<file path="config.mk">
export PLATFORM = ihp-sg13g2
export DESIGN_NAME = fifo_param
export DESIGN_NICKNAME = d
export VERILOG_FILES = /design/src/rtl/fifo_param.sv
export SDC_FILE = /design/constraint.sdc
export NUM_CORES = 1
export LEC_CHECK = 0
export BUFFER_PORTS_ARGS = -buffer_cell sg13g2_buf_2
export CORE_ASPECT_RATIO = 0.9
export CORE_MARGIN = 35
export CORE_UTILIZATION = 50
export CTS_BUF_LIST = sg13g2_buf_2 sg13g2_buf_4 sg13g2_buf_8
export CTS_CLUSTER_SIZE = 5
export DETAILED_ROUTE_END_ITERATION = 16
export PLACE_DENSITY = 0.72
export SYNTH_ARGS = -nofsm -noshare
export SYNTH_HDL_FRONTEND = slang
export SYNTH_SLANG_ARGS = --single-unit
export TNS_END_PERCENT = 5
</file>
<file path="constraint.sdc">
create_clock -name in_clk -period 1.3 [get_ports in_clk]
set_clock_uncertainty 0.15 [all_clocks]
set_input_delay 0.13 -clock in_clk [delete_from_list [all_inputs] [get_ports in_clk]]
set_output_delay 0.13 -clock in_clk [all_outputs]
set_load 0.01 [all_outputs]
</file>
<file path="src/rtl/fifo_param.sv">
// fifo_param: parametrised single-clock FIFO with occupancy count,
// almost-full/almost-empty thresholds, overflow/underflow pulses and a
// selectable read mode (registered read or first-word-fall-through).
//
// Ports:
//   in_clk          clock, all state changes on the rising edge
//   in_rst          asynchronous active-low reset
//   in_data         write data, captured on an accepted write
//   in_w_en         write request
//   in_r_en         read request
//   o_data          read data (registered, or head word when FWFT=1)
//   o_full          count == DEPTH
//   o_empty         count == 0
//   o_almost_full   count >= AF_LEVEL
//   o_almost_empty  count <= AE_LEVEL
//   o_count         current occupancy, 0..DEPTH
//   o_overflow      one-cycle pulse after a rejected write request
//   o_underflow     one-cycle pulse after a rejected read request
module fifo_param #(
    parameter int DATA_WIDTH = 32,
    parameter int DEPTH      = 8,
    parameter int AF_LEVEL   = DEPTH - 2,
    parameter int AE_LEVEL   = 2,
    parameter int FWFT       = 0
) (
    input  logic                    in_clk,
    input  logic                    in_rst,
    input  logic [DATA_WIDTH-1:0]   in_data,
    input  logic                    in_w_en,
    input  logic                    in_r_en,
    output logic [DATA_WIDTH-1:0]   o_data,
    output logic                    o_full,
    output logic                    o_empty,
    output logic                    o_almost_full,
    output logic                    o_almost_empty,
    output logic [$clog2(DEPTH):0]  o_count,
    output logic                    o_overflow,
    output logic                    o_underflow
);

    localparam int AW = $clog2(DEPTH);
    localparam int CW = AW + 1;

    logic [DATA_WIDTH-1:0] mem [DEPTH];
    logic [AW-1:0]         w_ptr_reg;
    logic [AW-1:0]         r_ptr_reg;
    logic [CW-1:0]         count_reg;
    logic [CW-1:0]         count_next;
    logic                  overflow_reg;
    logic                  underflow_reg;
    logic                  rd_acc;
    logic                  wr_acc;

    // A full FIFO may still take a write when a read frees a slot in the
    // same cycle, so the write decision depends on the read decision.
    assign rd_acc = in_r_en && !o_empty;
    assign wr_acc = in_w_en && (!o_full || rd_acc);

    always_comb begin
        count_next = count_reg;
        case ({wr_acc, rd_acc})
            2'b10:   count_next = count_reg + CW'(1);
            2'b01:   count_next = count_reg - CW'(1);
            default: count_next = count_reg;
        endcase
    end

    // Storage has its own reset so that stale data never leaks out of the
    // fall-through read port after a reset.
    always_ff @(posedge in_clk or negedge in_rst) begin
        if (!in_rst) begin
            for (int i = 0; i < DEPTH; i++) begin
                mem[i] <= '0;
            end
        end else if (wr_acc) begin
            mem[w_ptr_reg] <= in_data;
        end
    end

    // Pointers wrap naturally since DEPTH is a power of two.
    always_ff @(posedge in_clk or negedge in_rst) begin
        if (!in_rst) begin
            w_ptr_reg     <= '0;
            r_ptr_reg     <= '0;
            count_reg     <= '0;
            overflow_reg  <= 1'b0;
            underflow_reg <= 1'b0;
        end else begin
            if (wr_acc) begin
                w_ptr_reg <= w_ptr_reg + AW'(1);
            end
            if (rd_acc) begin
                r_ptr_reg <= r_ptr_reg + AW'(1);
            end
            count_reg     <= count_next;
            overflow_reg  <= in_w_en && !wr_acc;
            underflow_reg <= in_r_en && !rd_acc;
        end
    end

    generate
        if (FWFT != 0) begin : g_fwft
            // Head word is presented directly; only meaningful while not empty.
            assign o_data = mem[r_ptr_reg];
        end else begin : g_reg_read
            logic [DATA_WIDTH-1:0] data_reg;

            always_ff @(posedge in_clk or negedge in_rst) begin
                if (!in_rst) begin
                    data_reg <= '0;
                end else if (rd_acc) begin
                    data_reg <= mem[r_ptr_reg];
                end
            end

            assign o_data = data_reg;
        end
    endgenerate

    assign o_count        = count_reg;
    assign o_full         = (count_reg == CW'(DEPTH));
    assign o_empty        = (count_reg == '0);
    assign o_almost_full  = (count_reg >= CW'(AF_LEVEL));
    assign o_almost_empty = (count_reg <= CW'(AE_LEVEL));
    assign o_overflow     = overflow_reg;
    assign o_underflow    = underflow_reg;

endmodule

</file>
After elaboration in Yosys (flattened, before gate mapping)
Cells that the tools add are included.
Operators by class
  add/sub/neg operators: 4
  magnitude comparators: 5
  eq/ne operators: 3
  muxes and demuxes: 7
  bitwise logic cells: 2
  reduce and logical (&&, ||, !) cells: 12
Operators by type and width (count)
  $bwmux W256: 1
  $bmux W32 S3: 1
  $demux W32 S3: 1
  $mux W32: 3
  $ge A4 B4 Y1 const B: 2
  $not A3 Y4: 2
  $pmux W4 S2: 1
  $add A3 B1 Y3 const B: 2
  $logic_and A1 B1 Y1: 5
  $add A4 B1 Y4 const B: 1
  $eq A4 B4 Y1 const B: 1
  $ge A4 B3 Y1 const B: 1
  $le A4 B2 Y1 const B: 1
  $logic_not A1 Y1: 4
  $logic_not A4 Y1: 1
  $lt A4 B1 Y1 const B: 1
  $sub A4 B1 Y4 const B: 1
  $eq A2 B1 Y1 const B: 1
  $eq A2 B2 Y1 const B: 1
  $reduce_bool A2 Y1: 1
  $logic_or A1 B1 Y1: 1
Storage, ports and cells
  register bits: 300
  input bits: 36
  word-level logic and storage cells: 47

Longest topological paths before layout
  depth in word-level cells: 7
  mapped depth: 8
  gate-level depth less buffers: 4

Worst setup path before layout
Ideal clock, no wire load.
  kind: register to register
  start point: reg count_reg[2], in the netlist o_count[2]
  end point: reg mem[100] in the netlist's numbering
  arrival: 1014 ps
  data required time: 1028 ps
  path slack: 14 ps
  stages on the path, launching flop included: 9
  buffers on the path: 4
  cells stage by stage: dfrbpq_1 > buf_8 > nor3_2 > nand3_1 > buf_4 > nand4_1 > buf_8 > buf_16 > mux2_1
Between the ends
  cells in the longest elaborated chain, start to end: 5
  elaborated cells on any way between the ends: 7
Ends and longest elaborated chain
  start, declared: RTL line 47  | logic [CW-1:0] count_reg;
  start signal, assigned: RTL line 95  | count_reg <= count_next;
  $logic_not A4 Y1: RTL line 122  | assign o_empty = (count_reg == '0);
  $logic_not A1 Y1: RTL line 56  | assign rd_acc = in_r_en && !o_empty;
  $logic_and A1 B1 Y1: RTL line 56
  $logic_or A1 B1 Y1 *: RTL line 57  | assign wr_acc = in_w_en && (!o_full || rd_acc);
  $logic_and A1 B1 Y1 *: RTL line 57
  end signal, assigned by index: RTL line 76  | mem[w_ptr_reg] <= in_data;
  end, declared: RTL line 44  | logic [DATA_WIDTH-1:0] mem [DEPTH];
Mark *: on every way between the ends. The rest lies on a longest branch, timed or not.
A chain may end at the register's enable or synchronous reset.

Worst setup path after layout
  start point: reg count_reg[1], in the netlist o_count[1]
  end point: reg mem[132] in the netlist's numbering
Same word-level chain as after synthesis.

==> metrics.md <==
| Metric | Value |
|---|---|
| Clk sink count | `300` |
| Number of flip-flops under the largest register name | `between 200 and 300` |
| Total negative setup slack | `-9.516 ns` |
| Top library cells by usage in the layout, fill and taps aside | `sg13g2_dfrbpq_1, sg13g2_mux2_1, sg13g2_o21ai_1` |
| Largest net degree at the start of global routing | `17` |
| Ordered cell list for the critical path | `nor3_2, nand3_1, buf_2, nand4_1, buf_4, buf_16, buf_8, mux2_1` |
| Cells taking the most area after synthesis | `sg13g2_dfrbpq_1, sg13g2_mux2_1, sg13g2_o21ai_1` |
| Cell area after layout | `30720 sq um` |
| Mean cell area of the mapped netlist | `around 24 sq um` |
| Clock transition at the register clock pins on the worst setup and hold paths after CTS | `0.03 ns` |
| Core box area | `between 50000 and 60000 sq um` |
| Wire length per cell | `approximately 33 um` |
| I/O pin count | `just under 80` |
| Nets@finish | `1422` |
| Router iterations before antenna repair | `4` |
| Most common cell after layout, fill and taps aside | `sg13g2_dfrbpq_1` |
| Number of core rows | `between 50 and 60` |
| Combined buffer and inverter count along the critical path | `4` |
| Clock Power Share | `a little under a fifth` |
| Number of CTS-inserted buffers | `slightly below 80` |
| Via count of the first global-routing pass | `9746` |
| Pwr Density | `~1300 nW/um^2` |
| Routed vias | `around 8900` |
| Setup crit start kind | `register` |
| Ratio of cells with drive above 1 in the final layout | `between 20 and 25%` |
| RePlAce Congestion | `roughly 0.5` |
| DR DRC count | `0` |
| Top cell type by total area after synthesis | `sg13g2_dfrbpq_1` |
| Leakage dissipation | `between 1500 and 2000 nW` |
| Combinational share of power | `30.1%` |
| Number of filler cells placed in the layout | `2371` |
| Gate Count Post-Synth | `roughly 1100` |
| Worst hold-check slack | `0.03401 ns` |
| Achievable frequency | `~0.72 GHz` |
| First-pass GRT wire length | `69760 um` |
| Clk root buf | `sg13g2_buf_8` |
| Core occupancy in the finished layout | `about three fifths` |
| Synthesis-stage register bit count | `300` |
| Critical-path top delay cell | `sg13g2_dfrbpq_2` |
| Standard cell area after detailed placement | `between 20000 and 30000 sq um` |
| Count of input and output buffers | `77` |
| Most common flop cell mapped by yosys | `sg13g2_dfrbpq_1` |
| Worst Setup End Kind | `register` |
| VDD IR-drop max | `0.01469 V` |
| Outcome | `finished with violations` |
| GR Overflow Total | `0` |
| Relative slew slack | `86.14%` |
| Synthesized net count | `approximately 1100` |
| Maximum cell stage delay along the critical path | `about 0.19 ns` |
| Setup Slack @ Placement | `-0.3018 ns` |
| RSZ-0062 raised after global routing | `yes` |
| Yosys warning total | `1` |
| Combined global-route utilization of all metal layers | `~6.6%` |
| Part of the total power dissipated in sequential elements | `51.6%` |
| Worst path top cell family by delay | `buffers and inverters` |
| Count of inserted tapcells | `0` |
| Initial DRC count | `about 350` |
| Number of max-fanout violations in the final report | `1` |
| Average vias per placed instance | `approximately 6.4` |
| Synth-to-Final Area Change | `17.64%` |
| Final HPWL DP | `32960 um` |
| Post-Route WL | `around 45000 um` |
| Placed instance count | `~1300` |
| Total Power Consumption | `between 30 and 40 mW` |
| Data arrival time of the critical path | `about 1.4 ns` |
| Smallest setup slack after layout | `-0.08139 ns` |
| Sw Ratio | `between 20% and 30%` |
| Worst setup path class | `reg2reg` |
| Sequential cell area fraction in the yosys report | `56.28%` |
| Register name with the most flops | `mem` |
| Clock latency at the later pin of the worst-skew pair | `between 0.3 and 0.4 ns` |
| Number of violations of the max-capacitance limit | `0` |
| Type of the most critical hold path | `in2reg` |
| DIE AREA | `~89000 sq um` |
| Critical path data required time | `1.35 ns` |
| Final period demand of the worst path | `~1.4 ns` |
| Die outline height | `between 200 and 300 um` |
| NetSw | `between 8 and 9 mW` |
| Worst Max-Slew Pin Slew | `between 0.3 and 0.4 ns` |
| Area share of the largest cell type after synthesis | `56.28%` |
| Final Hold Vio Count | `0` |
| Cell Area, Synth | `between 20000 and 30000 sq um` |
| Antenna-violating nets left | `0` |
| Max H-tree Level | `4` |
| Final-report setup violation count | `217` |
| Final worst path period share | `106.3%` |
| Crit-path max FO | `8` |
| Clock tree from TritonCTS | `built` |
| Cell-internal power | `30.61 mW` |
| Number of different library cells in the post-synthesis netlist | `29` |
| Initial antenna violation count | `0` |
| Non-filler cells in the finished layout | `between 1000 and 1500` |
| Violations in the final reports | `fanout limit, setup timing` |
| Count of final max-slew check failures | `0` |
| Horiz. Die Dim | `slightly above 300 um` |
| Effective utilization at floorplan | `between 50 and 60%` |
| CTS max path bufs | `3` |
| Number of antenna diodes | `0` |
## kinds of logic (layout without fill, tap and decap cells)
logic type	Yosys count	in the layout	synth area share (%)
and+or+nand+nor	205	205	7.010
DFF	300	300	56.28
buffers and inverters	123	420	7.962
muxes	289	289	22.52
xor gates and xnor gates	6	6	0.3335
AOI/OAI and AO/OA	168	168	5.891
## synthesized netlist by cell type (2+ instances only)
cell type / instances
sg13g2_a22oi_1: 3
sg13g2_o21ai_1: 160
sg13g2_nand4_1: 8
sg13g2_nor3_1: 2
sg13g2_buf_4: 4
sg13g2_a21oi_1: 3
sg13g2_and2_1: 4
sg13g2_inv_1: 3
sg13g2_or2_1: 2
sg13g2_dfrbpq_1: 300
sg13g2_buf_2: 29
sg13g2_nor2_1: 6
sg13g2_nand2_1: 36
sg13g2_xnor2_1: 6
sg13g2_nand2b_1: 131
sg13g2_nand3_1: 5
sg13g2_buf_16: 21
sg13g2_nor2b_1: 4
sg13g2_mux2_1: 257
sg13g2_mux4_1: 32
sg13g2_and3_1: 2
sg13g2_buf_1: 46
sg13g2_buf_8: 19
sg13g2_nor4_1: 3
## what timing repair did
| item | CTS | global route |
|---|---|---|
| pin swaps | 8 | 4 |
| setup buffers | 8 | 7 |
| setup endpoints to repair | 257 | 286 |
| endpoints found under the hold margin | 259 | 8 |
| resized for setup | 28 | 19 |
| hold buffers | 33 | 1 |
## power by group through the flow
stage | Clock (mW) | Sequential (mW) | Combinational, mW
after floorplan | 0 | 20.0 | 8.59
after global placement | 0 | 20.4 | 11.2
after detailed placement | 0 | 20.4 | 11.5
after CTS | 7.24 | 20.4 | 11.8
after global routing | 7.63 | 20.7 | 12.9
final | 7.21 | 20.4 | 11.9
## area by class of cell
cell class	count	area (sq um)	area share, %
sequential	300	14700	47.86
multi-input combinational	668	9344	30.42
timing repair buffer	335	4739	15.43
clock buffer	81	1911	6.219
inverter	4	23.59	0.07678
## worst paths after layout
| kind | from | end | slack [ns] | depth (start not counted) |
|---|---|---|---|---|
| hold / removal | in_w_en | o_count[3] | 0.03 | 4 |
| max in group asynchronous | in_rst | mem[142] | 0.23 | 4 |
| hold reg to reg | o_data[5] | o_data[5] | 0.13 | 2 |
| setup / recovery | o_count[1] | mem[132] | -0.08 | 8 |
| setup reg to reg | o_count[1] | mem[132] | -0.08 | 8 |
| min in group asynchronous | in_rst | o_data[21] | 0.29 | 2 |
## worst min-delay path: stages
cell and delay, ns:
sg13g2_buf_2 0.10, sg13g2_buf_1 0.11, sg13g2_nor2_1 0.08, sg13g2_a221oi_1 0.05
## per-layer routing
layer	global-route usage (%)	up-vias	part of all wire [%]	wire length (um)
Metal1	-	4694	-	-
Metal2	15.48	4180	52	23670
Metal3	11.34	71	47	21290
Metal4	0.01436	0	0.70	317
Metal5	0	-	0	0
(Power assumes the default switching activity.)
